File: src/rtl/uart_pkg.sv
// Shared constants for the Avalon UART: register map, bit indices, FSM states.
// Imported by the top and the FIFO.
package uart_pkg;

  localparam logic [1:0] ADDR_STATUS = 2'd0;
  localparam logic [1:0] ADDR_DATA   = 2'd1;
  localparam logic [1:0] ADDR_BAUD   = 2'd2;
  localparam logic [1:0] ADDR_CTRL   = 2'd3;

  localparam int ST_RXNE   = 0;
  localparam int ST_TXIDLE = 1;
  localparam int ST_TXFULL = 2;
  localparam int ST_RXFULL = 3;
  localparam int ST_OVR    = 4;
  localparam int ST_FERR   = 5;
  localparam int ST_TXOVF  = 6;

  localparam int CT_TXEN = 0;
  localparam int CT_RXEN = 1;
  localparam int CT_LOOP = 2;
  localparam int CT_IERX = 3;
  localparam int CT_IETX = 4;

  typedef enum logic [1:0] {
    S_IDLE,
    S_START,
    S_DATA,
    S_STOP
  } uart_state_e;

  // Very short bit periods break the half-bit sampling point.
  function automatic logic [15:0] eff_baud(input logic [15:0] b);
    return (b < 16'd4) ? 16'd4 : b;
  endfunction

endpackage

File: src/rtl/uart_sync_fifo.sv
// Synchronous FIFO with wrap-bit pointers; push when full is honoured
// only if a pop frees a slot in the same cycle.
module uart_sync_fifo
  import uart_pkg::*;
#(
  parameter int WIDTH = 8,
  parameter int DEPTH = 16
) (
  input  logic             clock,
  input  logic             resetn,
  input  logic             push,
  input  logic             pop,
  input  logic [WIDTH-1:0] din,
  output logic [WIDTH-1:0] dout,
  output logic             full,
  output logic             empty
);

  localparam int AW = $clog2(DEPTH);

  logic [WIDTH-1:0] mem_q [DEPTH];
  logic [AW:0]      wp_q, wp_d;
  logic [AW:0]      rp_q, rp_d;
  logic             do_push, do_pop;

  assign empty = (wp_q == rp_q);
  assign full  = (wp_q[AW] != rp_q[AW]) &&
                 (wp_q[AW-1:0] == rp_q[AW-1:0]);

  assign do_pop  = pop & ~empty;
  assign do_push = push & (~full | do_pop);
  assign dout    = mem_q[rp_q[AW-1:0]];

  always_comb begin
    wp_d = wp_q + {{AW{1'b0}}, do_push};
    rp_d = rp_q + {{AW{1'b0}}, do_pop};
  end

  always_ff @(posedge clock) begin
    if (!resetn) begin
      wp_q <= '0;
      rp_q <= '0;
    end else begin
      wp_q <= wp_d;
      rp_q <= rp_d;
    end
  end

  always_ff @(posedge clock) begin
    if (resetn && do_push) begin
      mem_q[wp_q[AW-1:0]] <= din;
    end
  end

endmodule

File: src/rtl/uart_fifo_avalon.sv
// Avalon-MM UART with TX/RX FIFOs, programmable baud, loopback,
// sticky error flags and a level interrupt.
module uart_fifo_avalon
  import uart_pkg::*;
#(
  parameter int DATA_BITS    = 8,
  parameter int TX_DEPTH     = 16,
  parameter int RX_DEPTH     = 16,
  parameter int CLKS_PER_BIT = 434
) (
  input  logic        clock,
  input  logic        resetn,
  input  logic [1:0]  address,
  input  logic        chipselect,
  input  logic        read,
  input  logic        write,
  input  logic [31:0] writedata,
  output logic [31:0] readdata,
  output logic        waitrequest,
  output logic        TX_export,
  input  logic        RX_export,
  output logic        irq
);

  localparam logic [2:0] LAST = 3'(DATA_BITS - 1);

  logic rd, wr, w1c;
  logic [15:0] baud_q, baud_d;
  logic [4:0]  ctrl_q, ctrl_d;
  logic ovr_q, ovr_d, ferr_q, ferr_d, txovf_q, txovf_d;
  logic [31:0] status_w;
  logic unused_wdata;

  logic tx_push, tx_pop, tx_full, tx_empty, tx_idle;
  logic [DATA_BITS-1:0] tx_dout;
  logic rx_push, rx_pop, rx_full, rx_empty, ferr_set;
  logic [DATA_BITS-1:0] rx_dout;

  uart_state_e txs_q, txs_d;
  logic [15:0] txcnt_q, txcnt_d, txbaud_q, txbaud_d;
  logic [2:0]  txbit_q, txbit_d;
  logic [DATA_BITS-1:0] txsh_q, txsh_d;
  logic tx_q, tx_d, tx_last, tx_load;

  uart_state_e rxs_q, rxs_d;
  logic [15:0] rxcnt_q, rxcnt_d, rxbaud_q, rxbaud_d;
  logic [2:0]  rxbit_q, rxbit_d;
  logic [DATA_BITS-1:0] rxsh_q, rxsh_d;
  logic sync1_q, sync2_q, prev_q;
  logic rx_line, rx_fall, rx_half, rx_end;

  assign rd  = chipselect & read;
  assign wr  = chipselect & write;
  assign w1c = wr && (address == ADDR_STATUS);
  assign unused_wdata = ^writedata[31:16];

  assign tx_push = wr && (address == ADDR_DATA);
  assign rx_pop  = rd && (address == ADDR_DATA) && !rx_empty;
  assign tx_idle = tx_empty && (txs_q == S_IDLE);

  assign waitrequest = 1'b0;
  assign TX_export   = tx_q;
  assign irq = (ctrl_q[CT_IERX] & ~rx_empty) |
               (ctrl_q[CT_IETX] & tx_idle);

  uart_sync_fifo #(.WIDTH(DATA_BITS), .DEPTH(TX_DEPTH)) u_tx_fifo (
    .clock (clock),
    .resetn(resetn),
    .push  (tx_push),
    .pop   (tx_pop),
    .din   (writedata[DATA_BITS-1:0]),
    .dout  (tx_dout),
    .full  (tx_full),
    .empty (tx_empty)
  );

  uart_sync_fifo #(.WIDTH(DATA_BITS), .DEPTH(RX_DEPTH)) u_rx_fifo (
    .clock (clock),
    .resetn(resetn),
    .push  (rx_push),
    .pop   (rx_pop),
    .din   (rxsh_q),
    .dout  (rx_dout),
    .full  (rx_full),
    .empty (rx_empty)
  );

  always_comb begin
    status_w = '0;
    status_w[ST_RXNE]   = ~rx_empty;
    status_w[ST_TXIDLE] = tx_idle;
    status_w[ST_TXFULL] = tx_full;
    status_w[ST_RXFULL] = rx_full;
    status_w[ST_OVR]    = ovr_q;
    status_w[ST_FERR]   = ferr_q;
    status_w[ST_TXOVF]  = txovf_q;
  end

  always_comb begin
    readdata = '0;
    if (rd) begin
      unique case (address)
        ADDR_STATUS: readdata = status_w;
        ADDR_DATA:   readdata[DATA_BITS-1:0] = rx_empty ? '0 : rx_dout;
        ADDR_BAUD:   readdata[15:0] = baud_q;
        ADDR_CTRL:   readdata[4:0]  = ctrl_q;
      endcase
    end
  end

  // A set in the same cycle as its W1C clear wins.
  always_comb begin
    baud_d  = (wr && address == ADDR_BAUD) ? writedata[15:0] : baud_q;
    ctrl_d  = (wr && address == ADDR_CTRL) ? writedata[4:0] : ctrl_q;
    ovr_d   = (ovr_q & ~(w1c & writedata[ST_OVR])) |
              (rx_push & rx_full & ~rx_pop);
    ferr_d  = (ferr_q & ~(w1c & writedata[ST_FERR])) | ferr_set;
    txovf_d = (txovf_q & ~(w1c & writedata[ST_TXOVF])) |
              (tx_push & tx_full & ~tx_pop);
  end

  always_comb begin
    txs_d    = txs_q;
    txcnt_d  = txcnt_q;
    txbit_d  = txbit_q;
    txsh_d   = txsh_q;
    txbaud_d = txbaud_q;
    tx_pop   = 1'b0;
    tx_load  = 1'b0;
    tx_last  = (txcnt_q == txbaud_q - 16'd1);
    unique case (txs_q)
      S_IDLE: tx_load = ctrl_q[CT_TXEN] & ~tx_empty;
      S_START: begin
        txcnt_d = txcnt_q + 16'd1;
        if (tx_last) begin
          txcnt_d = '0;
          txbit_d = '0;
          txs_d   = S_DATA;
        end
      end
      S_DATA: begin
        txcnt_d = txcnt_q + 16'd1;
        if (tx_last) begin
          txcnt_d = '0;
          txsh_d  = txsh_q >> 1;
          txbit_d = txbit_q + 3'd1;
          if (txbit_q == LAST) txs_d = S_STOP;
        end
      end
      S_STOP: begin
        txcnt_d = txcnt_q + 16'd1;
        if (tx_last) begin
          txcnt_d = '0;
          txs_d   = S_IDLE;
          tx_load = ctrl_q[CT_TXEN] & ~tx_empty;
        end
      end
      default: txs_d = S_IDLE;
    endcase
    if (tx_load) begin
      tx_pop   = 1'b1;
      txsh_d   = tx_dout;
      txbaud_d = eff_baud(baud_q);
      txcnt_d  = '0;
      txs_d    = S_START;
    end
    unique case (txs_d)
      S_START: tx_d = 1'b0;
      S_DATA:  tx_d = txsh_d[0];
      default: tx_d = 1'b1;
    endcase
  end

  assign rx_line = sync2_q;
  assign rx_fall = prev_q & ~sync2_q;
  assign rx_half = (rxcnt_q == (rxbaud_q >> 1));
  assign rx_end  = (rxcnt_q == rxbaud_q - 16'd1);

  always_comb begin
    rxs_d    = rxs_q;
    rxcnt_d  = rxcnt_q;
    rxbit_d  = rxbit_q;
    rxsh_d   = rxsh_q;
    rxbaud_d = rxbaud_q;
    rx_push  = 1'b0;
    ferr_set = 1'b0;
    unique case (rxs_q)
      S_IDLE: begin
        if (ctrl_q[CT_RXEN] && rx_fall) begin
          rxbaud_d = eff_baud(baud_q);
          rxcnt_d  = '0;
          rxs_d    = S_START;
        end
      end
      S_START: begin
        rxcnt_d = rxcnt_q + 16'd1;
        if (rx_half) begin
          rxcnt_d = '0;
          rxbit_d = '0;
          rxs_d   = rx_line ? S_IDLE : S_DATA;
        end
      end
      S_DATA: begin
        rxcnt_d = rxcnt_q + 16'd1;
        if (rx_end) begin
          rxcnt_d = '0;
          rxsh_d  = {rx_line, rxsh_q[DATA_BITS-1:1]};
          rxbit_d = rxbit_q + 3'd1;
          if (rxbit_q == LAST) rxs_d = S_STOP;
        end
      end
      S_STOP: begin
        rxcnt_d = rxcnt_q + 16'd1;
        if (rx_end) begin
          rxcnt_d  = '0;
          rxs_d    = S_IDLE;
          rx_push  = rx_line;
          ferr_set = ~rx_line;
        end
      end
      default: rxs_d = S_IDLE;
    endcase
  end

  always_ff @(posedge clock) begin
    if (!resetn) begin
      baud_q   <= 16'(CLKS_PER_BIT);
      ctrl_q   <= 5'h03;
      ovr_q    <= 1'b0;
      ferr_q   <= 1'b0;
      txovf_q  <= 1'b0;
      txs_q    <= S_IDLE;
      txcnt_q  <= '0;
      txbit_q  <= '0;
      txsh_q   <= '0;
      txbaud_q <= 16'd4;
      tx_q     <= 1'b1;
      rxs_q    <= S_IDLE;
      rxcnt_q  <= '0;
      rxbit_q  <= '0;
      rxsh_q   <= '0;
      rxbaud_q <= 16'd4;
      sync1_q  <= 1'b1;
      sync2_q  <= 1'b1;
      prev_q   <= 1'b1;
    end else begin
      baud_q   <= baud_d;
      ctrl_q   <= ctrl_d;
      ovr_q    <= ovr_d;
      ferr_q   <= ferr_d;
      txovf_q  <= txovf_d;
      txs_q    <= txs_d;
      txcnt_q  <= txcnt_d;
      txbit_q  <= txbit_d;
      txsh_q   <= txsh_d;
      txbaud_q <= txbaud_d;
      tx_q     <= tx_d;
      rxs_q    <= rxs_d;
      rxcnt_q  <= rxcnt_d;
      rxbit_q  <= rxbit_d;
      rxsh_q   <= rxsh_d;
      rxbaud_q <= rxbaud_d;
      sync1_q  <= ctrl_q[CT_LOOP] ? tx_q : RX_export;
      sync2_q  <= sync1_q;
      prev_q   <= sync2_q;
    end
  end

endmodule

File: config.mk
export PLATFORM = asap7
export DESIGN_NAME = uart_fifo_avalon
export DESIGN_NICKNAME = d
export VERILOG_FILES = /design/src/rtl/uart_pkg.sv /design/src/rtl/uart_sync_fifo.sv /design/src/rtl/uart_fifo_avalon.sv
export SDC_FILE = /design/constraint.sdc
export NUM_CORES = 1
export LEC_CHECK = 0
export CAP_MARGIN = 20
export CORE_MARGIN = 1
export CORE_UTILIZATION = 30
export CORNER = BC
export DETAILED_ROUTE_END_ITERATION = 8
export DONT_BUFFER_PORTS = 1
export SLEW_MARGIN = 20
export SYNTH_ARGS = -nofsm -noshare
export SYNTH_HDL_FRONTEND = slang
export SYNTH_HIERARCHICAL = 1
export SYNTH_MINIMUM_KEEP_SIZE = 0
export SYNTH_SLANG_ARGS = --single-unit
File: constraint.sdc
# times in ps, capacitances in fF
create_clock -name clock -period 385 [get_ports clock]
set_input_delay 19.25 -clock clock [delete_from_list [all_inputs] [get_ports clock]]
set_output_delay 19.25 -clock clock [all_outputs]
set_load 5 [all_outputs]
### Yosys cells after proc, flatten, opt, wreduce, memory -nomap -nowiden

Memory sizes are Yosys's and may differ from the RTL's. A register that Yosys moved wholly into a read port is not among the register bits.
Index checks and enable logic that the tools add are counted.

| word-level totals | value |
|---|---|
| memories kept | 2 |
| bits in writable memories | 256 |
| register bits after elaboration | 138 |

Memory list:

| memory | depth | width | read ports | clocked after memory_dff | wr ports | RTL line | source |
|---|---|---|---|---|---|---|---|
| u_rx_fifo.mem_q | 16 | 8 | 1 | 1 | 1 | uart_sync_fifo.sv:21 | `logic [WIDTH-1:0] mem_q [DEPTH];` |
| u_tx_fifo.mem_q | 16 | 8 | 1 | 1 | 1 | uart_sync_fifo.sv:21 |  |

| cells by class | value |
|---|---|
| reductions and logical operators | 29 |
| equal/unequal tests | 29 |
| muxes and demuxes | 48 |
| $lt $le $gt $ge | 1 |
| bitwise gates (word level) | 37 |
| add/sub/neg operators | 10 |

Operators with widths:

| operator | count |
|---|---|
| $mux 16 | 6 |
| $pmux 16 s3 | 1 |
| $mux 8 | 5 |
| $add 16x1->16 const B | 2 |
| $eq 16x16->1 | 2 |
| $sub 16x1->16 const B | 2 |
| $mux 2 | 11 |
| $add 5x1->5 | 4 |
| $and 1x1->1 | 20 |
| $pmux 5 s4 | 1 |
| $eq 16x15->1 | 1 |
| $lt 16x3->1 const B | 1 |
| $eq 2x2->1 const B | 7 |
| $ne 2x2->1 const B | 7 |
| $logic_and 1x1->1 | 12 |
| $mux 3 | 4 |
| $pmux 3 s2 | 2 |
| $mux 1 | 11 |
| $not 1->1 | 11 |
| $eq 5x5->1 | 2 |
| $pmux 3 s3 | 1 |
| $eq 2x1->1 const B | 4 |
| $eq 4x4->1 | 2 |
| $mux 4 | 2 |
| 15 further kinds | 33 |

### Depth between registers and ports, before layout

Gate-level depths: netlist (run 1).

| depth | value |
|---|---|
| depth after elaboration | 12 |
| mapped depth | 18 |

### Cells and area by module

The synthesis (run 1) kept the hierarchy.

Modules (own cells, without submodules):

| module | cells an instance | area an instance (µm²) | sequential area each (µm²) | instances |
|---|---|---|---|---|
| uart_fifo_avalon | 805 | 101.768 | 34.409 | 1 |
| uart_sync_fifo at u_tx_fifo | 744 | 98.532 | 40.241 | 1 |
| uart_sync_fifo at u_rx_fifo | 744 | 97.773 | 40.241 | 1 |

### Worst setup path after synthesis (run 1)

No wires, ideal clock.

| timing | value |
|---|---|
| path type | reg-to-reg |
| from | reg txbaud_q[5] |
| to | mem u_tx_fifo.mem_q[11][5] |
| arrival time | 385.6 ps |
| cell stages (with the launch flop) | 18 |
| slack | -15.7 ps |
| data required time | 369.9 ps |
| cells stage by stage | DFFHQNx1 > BUFx6f > AND5x2 > AND5x2 > XNOR2x2 > AND4x1 > AND5x2 > AND2x4 > OAI21x1 > INVx1 > BUFx3 > INVx1 > BUFx2 > AO21x1 > BUFx6f > BUFx6f > NAND2x1 > OA21x2 |

| on the way | value |
|---|---|
| longest elaborated chain between the ends | 11 |

Ends and longest elaborated chain:

| what | RTL line | source |
|---|---|---|
| start: declaration | uart_fifo_avalon.sv:40 | `logic [15:0] txcnt_q, txcnt_d, txbaud_q, txbaud_d;` |
| start signal: assignment | uart_fifo_avalon.sv:256 | `txbaud_q <= txbaud_d;` |
| $sub 16x1->16 | uart_fifo_avalon.sv:130 | `tx_last = (txcnt_q == txbaud_q - 16'd1);` |
| $eq 16x16->1 | uart_fifo_avalon.sv:130 |  |
| $mux 1 | uart_fifo_avalon.sv:152 | `if (tx_last) begin` |
| $pmux 1 s2 | uart_fifo_avalon.sv:131 | `unique case (txs_q)` |
| via tx_load | uart_fifo_avalon.sv:43 | `logic tx_q, tx_d, tx_last, tx_load;` |
| $mux 1 | uart_fifo_avalon.sv:160 | `if (tx_load) begin` |
| $and 1x1->1 | uart_sync_fifo.sv:30 | `assign do_pop = pop & ~empty;` |
| $or 1x1->1 | uart_sync_fifo.sv:31 | `assign do_push = push & (~full \| do_pop);` |
| $and 1x1->1 | uart_sync_fifo.sv:31 |  |
| $logic_and 1x1->1 | uart_sync_fifo.sv:50 | `if (resetn && do_push) begin` |
| $mux 1 | uart_sync_fifo.sv:50 |  |
| $mux 1 (not written as such) | uart_sync_fifo.sv:51 | `mem_q[wp_q[AW-1:0]] <= din;` |
| end: declaration | uart_sync_fifo.sv:21 |  |

The timed path passes the listed nets, and every way through them passes these cells.

### Worst setup path after layout (run 1)

| timing | value |
|---|---|
| from | reg txbaud_q[7] |
| to | mem u_tx_fifo.mem_q[8][7] |

| on the way | value |
|---|---|
| longest elaborated chain between the ends | 11 |

Ends and longest elaborated chain:

| what | RTL line |
|---|---|
| $sub 16x1->16 | uart_fifo_avalon.sv:130 |
| $eq 16x16->1 | uart_fifo_avalon.sv:130 |
| $mux 1 | uart_fifo_avalon.sv:152 |
| $pmux 1 s2 | uart_fifo_avalon.sv:131 |
| $mux 1 | uart_fifo_avalon.sv:160 |
| $and 1x1->1 | uart_sync_fifo.sv:30 |
| $or 1x1->1 | uart_sync_fifo.sv:31 |
| $and 1x1->1 | uart_sync_fifo.sv:31 |
| $logic_and 1x1->1 | uart_sync_fifo.sv:50 |
| $mux 1 | uart_sync_fifo.sv:50 |
| $mux 1 (not written as such) | uart_sync_fifo.sv:51 |

No other way between the ends.

==> metrics, run 1 <==
post-detailed-routing wire length=roughly 6500 um; # setup viols final=0; PD cells=around 11,000 mW/mm^2; Worst-Margin Slew=between 200 and 250 ps; placed cells=between 2k and 2.5k; post-synthesis cell type count=between 40 and 50; top cell type by total area after synthesis=DFFHQNx1; drt first-iter violations=366; Reg-to-Reg Start=txbaud_q[7]; Max VDD drop=~5.5 mV; pin count of the biggest net entering global routing=roughly 100; worst-path cell chain=AND5x2, AND5x2, XNOR2x2, AND4x1, AND5x2, AND2x4, OAI21x1, INVx1, INVx3, AO21x1, BUFx3, NAND2x1, OA21x2, BUFx2; main flop type after synthesis=DFFHQNx1; CP startpoint kind=flop; Finished Layout Cells=between 2k and 3k; CP bufs+invs=4; Post-DRT Antenna Nets=0; Leakage=about 230 nW; Critical Path RT=447 ps; Reg clk slew, reported paths=between 15 and 20 ps; register area share after synthesis=between 30% and 40%; Die Wd=approximately 34 um; fin nets=2,362; vias in the first global route=18.2k; CP Capture Type=flop; Slew HR=36.5%; worst hold start=address[1]; GPL Wtd Cong=roughly 0.57; Die Ht=between 30 and 40 um; xor/xnor cell area share of the yosys netlist=roughly 4.4%; syn_area_per_cell=approximately 0.13 sq um; Crit. Startpoint=txbaud_q[7]; wire length on M3=~3300 um; die footprint=about 0.0011 sq mm; worst hold path class=input pin to flop; # IOs=75; skew final=8.23 ps; Setup TNS=0 ps; status=finished, final reports clean; CTS Sinks=394; DRC Markers=0; DRT M2 WL=~2600 um; Mapped Area=298 sq um; CTS H-tree lvls=1; max-cap viol count=0; Site Rows=approximately 120; post-route cell area=between 300 and 400 sq um; First-pass DRT Iterations=4; Worst path most repeated cell=AND5x2; Starting Density=30.2%; synthesized-area fraction occupied by adder cells=less than 1%; WL M4=486 um; Simple-Gate Fraction of Synth Area=24.2%; top cell type's share of synthesized area=38.5%; total power=~0.0033 W; GR Overflow Total=0; Synth Instances=roughly 2.3k; CTS Buf Count=22; CP top delay family=simple AND/OR/NAND/NOR gates; clock network latency to the later pin of the worst-skew pair=between 70 and 80 ps; Final Max Slew Viols=0; Achievable Freq=approximately 2600 MHz; Seq cells post-synth=between 300 and 400; largest family of logic cells by synthesized area=compound AO/OA/AOI/OAI gates; crit path DAT=441 ps; vias per cell=around 7.6; Max Root-Sink Buffers=3; routed len/inst=~2.5 um; GRT Overall Usage=under 10%; port bufs=0; Area after DPL=between 200 and 300 sq um; area delta synth->final=6.03%; Async SR Flop Fraction=0%; Min Hold Slack=6.27 ps; Final Hold Vio Count=0; fin crit period=approximately 380 ps; CTS tree=done; DP Wirelength=4190 um; top cells by area, synth=DFFHQNx1 (39%), OA21x2 (12%), NAND2x1 (10%), AO21x1 (5.8%), AND2x2 (4.7%); first-pass GRT wire length=between 9000 and 10,000 um; crit path kind=flop to flop; Worst Path Max Fanout=18; CP max stage delay=48 ps; slowest library cell on the worst path=DFFHQNx1; Clock Tree Root=BUFx8; Tcrit/Tclk final=98.6%; Ys Warns=34; Compound-Gate Fraction of Synth Area=25.4%; number of diodes=0; Core Area=a little under 0.001 sq mm; via count=approximately 20k; share of layout cells above drive strength 1=about two fifths
[tightest hold or removal path, stage by stage]
cell     delay, ps
BUFx2           14
BUFx2           18
NAND2x1         14
OA211x2         25
[synthesized netlist by cell type (all sizes together), types with 22 or more instances]
master	number
OA21	337
OR2	25
OR3	27
AND4	24
AND2	168
OR5	25
NAND2	344
DFFHQN	394
OA211	64
NOR2	34
AO221	34
OR4	22
XOR2	25
AO21	206
XNOR2	56
INV	117
AND3	82
BUF	200
[logic make-up (layout without fill, tap and decap cells)]
kind of cell,after synthesis,count (layout)
AO/OA/AOI/OAI,721,721
flip-flops,394,394
adder cells (fa/ha/maj),2,2
XOR/XNOR,81,81
AND/OR/NAND/NOR,777,777
buffers and inverters,317,346
other,1,17
[registers in the layout (all words and copies together), names as in the netlist, 2 cells and up]
signal,count
u_rx_fifo/wp_q,5
u_tx_fifo/rp_q,5
baud_q,16
txcnt_q,16
u_rx_fifo/rp_q,5
ctrl_q,5
u_tx_fifo/wp_q,5
rxbit_q,3
txbit_q,3
txsh_q,8
txbaud_q,16
rxcnt_q,16
rxsh_q,8
rxs_q,2
u_rx_fifo/mem_q,128
u_tx_fifo/mem_q,128
txs_q,2
rxbaud_q,16
[final cells by class]
cell class | count | area, sq um
clock inverters | 12 | 1.33
inverters | 117 | 5.15
repair buffers | 189 | 16.2
clock buffers | 28 | 8.15
tie cells | 17 | 0.744
multi-input cells | 1581 | 161
well taps | 291 | 8.49
fillers | 4163 | 670
flip-flops and latches | 394 | 115
[power breakdown]
group	leakage (nW)	internal, W	switching [W]
logic	170	0.000246	0.000215
registers	54.8	0.00160	0.0000463
clock network	9.06	0.000626	0.000589
total	233	0.00248	0.000850
[metal layers]
layer | GRT usage, % | up-vias | share of wire (%)
M1 | - | 7862 | -
M2 | 15.6 | 11300 | 39
M3 | 14.6 | 878 | 51
M4 | 1.42 | 100 | 7.5
M5 | 1.11 | 0 | 2.1
M6 | 0 | 0 | 0
M7 | 0 | - | 0
[per-stage QoR]
| stage | setup WS, ps | utilization, % |
|---|---|---|
| global route | -0.334 | 32.1 |
| global placement | 10.4 | 30.2 |
| detailed placement | 9.40 | 30.2 |
| finish | 5.58 | 32.1 |
| floorplan | 1.09 | - |
| CTS | 0.226 | 32.0 |
[worst paths after layout]
kind / end / slack [ps] / cells after the start
worst max-delay path: u_tx_fifo/mem_q[8][7] / 6 / 14
worst min-delay path: ctrl_q[4] / 6 / 4
worst max register to register: u_tx_fifo/mem_q[8][7] / 6 / 14
worst min register to register: rx_line / 33 / 1
[cell usage in the layout, fill, tap and decap left out, types with 24 or more instances in the layout]
cell      synthesis  routed
DFFHQNx1        394     393
NAND2x1         343     343
OA21x2          337     337
AO21x1          199     199
AND2x2          160     160
INVx1           117     116
BUFx2           148     108
AND3x1           78      76
OA211x2          64      64
BUFx3            28      62
XNOR2x2          53      53
NOR2x1           34      34
AO221x1          34      34
OR3x1            27      27
XOR2x2           25      25
OR2x2            25      25
OR5x1            25      25
AND4x1           24      24
[repair_timing]
item | 4_1_cts | 5_1_grt
hold buffers | 108 | 0
pin swaps | 0 | 3
hold endpoints to repair | 257 | 0
setup buffers | 0 | 5
endpoints found under the setup margin | 5 | 57
(Power assumes the default switching activity.)
==> run 2: changes to the inputs <==
Settings changed: CORE_ASPECT_RATIO set to 1.2.
==> metrics, run 2 (synthesis gave the netlist of run 1 again) <==
status=finished, final reports clean; CP startpoint kind=flop; Post-DRT Antenna Nets=0; relative contribution of sequential cells to total power=roughly half; Achievable Freq=between 2000 and 3000 MHz; Critical Path RT=443 ps; number of diodes=0; port bufs=0; crit path DAT=~430 ps; area delta synth->final=5.97%; Die Ht=36.5 um; clock network latency to the later pin of the worst-skew pair=73 ps; Max Root-Sink Buffers=3; register area=approximately 110 sq um; drt first-iter violations=548; Sw Share=25.8%; Reg clk slew, reported paths=approximately 18 ps; worst hold path class=input pin to flop; post-detailed-routing wire length=6550 um; Max VDD drop=approximately 4 mV; M4 usage=about 1.2%; die footprint=between 0.001 and 0.0015 sq mm; # setup viols final=0; GRT Overall Usage=between 6 and 7%; Leakage=about 230 nW; vias per cell=approximately 7.5; CTS H-tree lvls=1; Clock Tree Root=BUFx8; CP Capture Type=flop; Gate power share=between 10% and 20%; routing usage on M2=~15%; pin count of the biggest net entering global routing=96; fin nets=approximately 2.4k; GR Overflow Total=0; most frequent cells in the layout=DFFHQNx1 (394), NAND2x1 (342), OA21x2 (337); area of the multi-input gates=around 160 sq um; CTS Sinks=394; CTS tree=done; Worst Path Max Fanout=16; RSZ-0062 raised after global routing=no; Setup TNS=0 ps; final worst setup slack=between 8 and 9 ps; share of layout cells above drive strength 1=39.9%; Final Hold Vio Count=0; Starting Density=a little under a third; crit path kind=flop to flop; Final Max Slew Viols=0; skew final=around 10 ps; M3 GRT Util=around 15%; # IOs=75; vias in the first global route=around 18k; DRC Markers=0; fin crit period=approximately 380 ps; Place WS=slightly above 7 ps; first-pass GRT wire length=about 10000 um; PD cells=10,100 mW/mm^2; Net Sw Power=0.000819 W; Internal=approximately 0.0024 W; Clk pwr share=around 34%; routed len/inst=~2.5 um; Worst-Margin Slew=roughly 230 ps; via count=roughly 20k; Core Area=about 990 sq um; fill cell count=4,268; DP Wirelength=4320 um; max-cap viol count=0; GPL Wtd Cong=between 0.5 and 0.6; most common library cell in the layout ignoring fill and taps=DFFHQNx1; Die Wd=30.8 um; Slew HR=between 20 and 30%; Tcrit/Tclk final=a little over nine tenths; First-pass DRT Iterations=4; GR peak layer=M2; CTS Buf Count=20; Site Rows=127
-- run 2: changes by cell type in the layout (fill, tap and decap cells not counted), moves of 2 or more --
cell / previous run / this run
BUFx12: 2 / 0
BUFx24: 2 / 0
INVx3: 8 / 6
BUFx2: 108 / 98
BUFx4f: 1 / 5
BUFx3: 62 / 72
-- run 2: worst paths after layout --
path,startpoint,end,slack (ps),cells past startpoint
worst max register to register,rxbaud_q[1],u_rx_fifo/mem_q[3][2],8,14
worst max-delay path,rxbaud_q[1],u_rx_fifo/mem_q[3][2],8,14
worst min register to register,sync1_q,rx_line,31,1
worst min-delay path,writedata[4],u_tx_fifo/mem_q[3][4],2,3
-- run 2: repair_timing --
action,CTS,global route
setup buffers,0,9
hold buffers,93,2
resized for setup,0,11
endpoints found under the hold margin,166,4
endpoints found under the setup margin,0,118
-- run 2: per-layer routing --
metal | wire length [um] | share of wire, % | vias to the layer above
M7 | 0 | 0 | -
M6 | 6 | 0.092 | 0
M5 | 115 | 1.8 | 2
M4 | 436 | 6.7 | 93
M3 | 3470 | 53 | 863
M2 | 2520 | 39 | 11100
M1 | - | - | 7859
-- run 2: power groups by stage --
stage	Combinational, W	Sequential [W]	Clock (W)
final	0.000465	0.00165	0.00107
after global routing	0.000484	0.00165	0.00112
after CTS	0.000449	0.00165	0.00108
after detailed placement	0.000415	0.00170	0
after global placement	0.000411	0.00170	0
after floorplan	0.000401	0.00169	0
-- run 2: cell type report --
cell class | instances | area share, %
Tie cell | 17 | 0.235
Tap cell | 318 | 2.94
Sequential cell | 394 | 36.4
Clock inverter | 9 | 0.318
Timing Repair Buffer | 189 | 5.24
Inverter | 117 | 1.63
Multi-Input combinational cell | 1581 | 51.1
Clock buffer | 27 | 2.17
-- run 2: through the flow --
| stage | hold WS [ps] | utilization, % | power, W | instances | area (sq um) |
|---|---|---|---|---|---|
| after floorplan | 24.3 | - | 0.00209 | 2309 | 299 |
| after global placement | 26.6 | 30.4 | 0.00211 | 2511 | 299 |
| after detailed placement | 26.8 | 30.4 | 0.00212 | 2511 | 299 |
| after CTS | 0.157 | 31.9 | 0.00317 | 2640 | 314 |
| after global routing | 1.15 | 32.1 | 0.00325 | 2652 | 316 |
| final | 2.50 | 32.1 | 0.00318 | 2652 | 316 |
-- run 2: critical path, stage by stage (launching register included) --
cell      delay [ps]
DFFHQNx1          46
BUFx3             20
XNOR2x2           28
OA21x2            17
OR3x1             23
OR4x1             27
OR4x1             29
NOR3x1            15
AND3x2            28
INVx1             17
OR5x1             36
AO21x1            21
BUFx6f            18
NAND2x1           11
OA21x2            16
==> run 3: changes to the inputs <==
==> constraint.sdc (replaced) <==
# times in ps, capacitances in fF
create_clock -name clock -period 385 [get_ports clock]
set_input_delay 38.5 -clock clock [delete_from_list [all_inputs] [get_ports clock]]
set_output_delay 38.5 -clock clock [all_outputs]
set_load 5 [all_outputs]
==> metrics, run 3 (synthesis gave the netlist of run 1 again) <==
total power=between 0.003 and 0.004 W; DRC Markers=0; crit path DAT=436 ps; first-pass GRT wire length=around 9700 um; GPL Wtd Cong=about 0.6; fin nets=~2.3k; GR Overflow Total=0; crit path kind=flop to flop; RSZ-0062 raised after global routing=no; Clock Tree Root=BUFx8; Slew HR=-7.71%; skew final=9.39 ps; GR peak layer=M2; worst-path cell chain=BUFx3, XNOR2x2, OA21x2, OR3x1, OR4x1, OR4x1, NOR3x1, AND3x2, BUFx3, NAND2x1, OR4x1, AO21x1, BUFx6f, NAND2x1, OA21x2; vias in the first global route=around 18k; slowest library cell on the worst path=DFFHQNx1; Worst Path Max Fanout=16; port bufs=0; via count=slightly below 20k; Core Area=985 sq um; GRT Overall Usage=6.62%; routing usage on M2=between 10% and 20%; CTS Buf Count=21; fin crit period=between 300 and 400 ps; Worst-Margin Slew=345 ps; Worst path most repeated cell=OR4x1; Achievable Freq=around 2700 MHz; Site Rows=~130; PD cells=around 10,000 mW/mm^2; Tcrit/Tclk final=a little over nine tenths; # setup viols final=0; Max VDD drop=around 4 mV; Setup TNS=0 ps; DP Wirelength=4360 um; clock network latency to the later pin of the worst-skew pair=73 ps; Critical Path RT=445 ps; fill cell count=approximately 4.3k; Final Hold Vio Count=0; max-cap viol count=0; Die Wd=a little over 30 um; CP Capture Type=flop; vias per cell=~7.5; number of diodes=0; Reg clk slew, reported paths=between 10 and 15 ps; M3 GRT Util=between 10 and 15%; CTS tree=done; Starting Density=between 30% and 40%; Leakage=231 nW; Final Max Slew Viols=slightly below 70; CTS H-tree lvls=1; most common library cell in the layout ignoring fill and taps=DFFHQNx1; # IOs=75; CTS Sinks=just under 400; M4 usage=between 1.5 and 2%; area delta synth->final=4.93%; drt first-iter violations=around 460; worst hold path class=input pin to flop; pin count of the biggest net entering global routing=111; First-pass DRT Iterations=4; die footprint=roughly 0.0011 sq mm; most frequent cells in the layout=DFFHQNx1 (393), NAND2x1 (342), OA21x2 (337); failing checks=slew limit; CP startpoint kind=flop; Post-DRT Antenna Nets=0; Die Ht=36.5 um; share of layout cells above drive strength 1=slightly below 40%; CP max stage delay=~47 ps; status=finished with violations; Max Root-Sink Buffers=3; post-detailed-routing wire length=about 6300 um; routed len/inst=between 2 and 2.5 um
-- run 3: cell count changes in the layout (fill, tap and decap cells not counted), moves of 2 or more --
cell	change
BUFx2	-57
BUFx4f	-2
BUFx24	+3
BUFx3	+7
BUFx12	+2
INVx3	-2
-- run 3: per-stage QoR --
stage               hold slack (ps)  util (%)  std cells  area (sq um)  setup WS, ps
floorplan                      30.4         -       2309           299          1.09
global placement               31.5      30.5       2521           300          9.73
detailed placement             31.8      30.5       2521           300          9.14
CTS                           0.314      31.7       2593           312          5.79
global route                  0.569      31.7       2601           313        0.0256
finish                         4.43      31.7       2601           313          8.55
-- run 3: final cells by class --
type / instances / area (sq um) / area share [%]
inverters: 117 / 5.13 / 1.64
multi-input cells: 1581 / 161 / 51.5
well taps: 318 / 9.27 / 2.96
clock inverters: 6 / 0.496 / 0.159
flip-flops and latches: 394 / 115 / 36.7
repair buffers: 137 / 12.6 / 4.02
clock buffers: 31 / 8.53 / 2.73
tie cells: 17 / 0.744 / 0.238
-- run 3: what timing repair did --
item,4_1_cts,5_1_grt
gates resized for setup,0,5
setup buffers,0,5
endpoints found under the setup margin,0,116
hold buffers,35,3
hold endpoints to repair,153,3
-- run 3: metal layers --
layer / vias to the layer above / routed length (um)
M4: 97 / 432
M1: 7755 / -
M5: 4 / 131
M2: 10900 / 2440
M3: 834 / 3320
M6: 0 / 8
M7: - / 0
-- run 3: worst paths after layout --
| kind | cells past startpoint | slack (ps) | from | end |
|---|---|---|---|---|
| hold reg to reg | 1 | 31 | sync1_q | rx_line |
| hold / removal | 2 | 4 | writedata[1] | u_tx_fifo/mem_q[4][1] |
| setup / recovery | 15 | 9 | rxbaud_q[1] | u_rx_fifo/mem_q[2][0] |
| setup reg to reg | 15 | 9 | rxbaud_q[1] | u_rx_fifo/mem_q[2][0] |
-- run 3: critical path, delay by kind of cell, from the launching register on --
family                    cells  cell delay, ps
xor gates and xnor gates      1              27
and+or+nand+nor               8             171
buffers and inverters         3              55
DFF                           1              47
AOI/OAI and AO/OA             3              52
-- run 3: power breakdown --
| group | switching [W] | internal (W) | total, W |
|---|---|---|---|
| Sequential | 0.0000409 | 0.00160 | 0.00164 |
| Clock | 0.000559 | 0.000634 | 0.00119 |
| Combinational | 0.000207 | 0.000240 | 0.000447 |
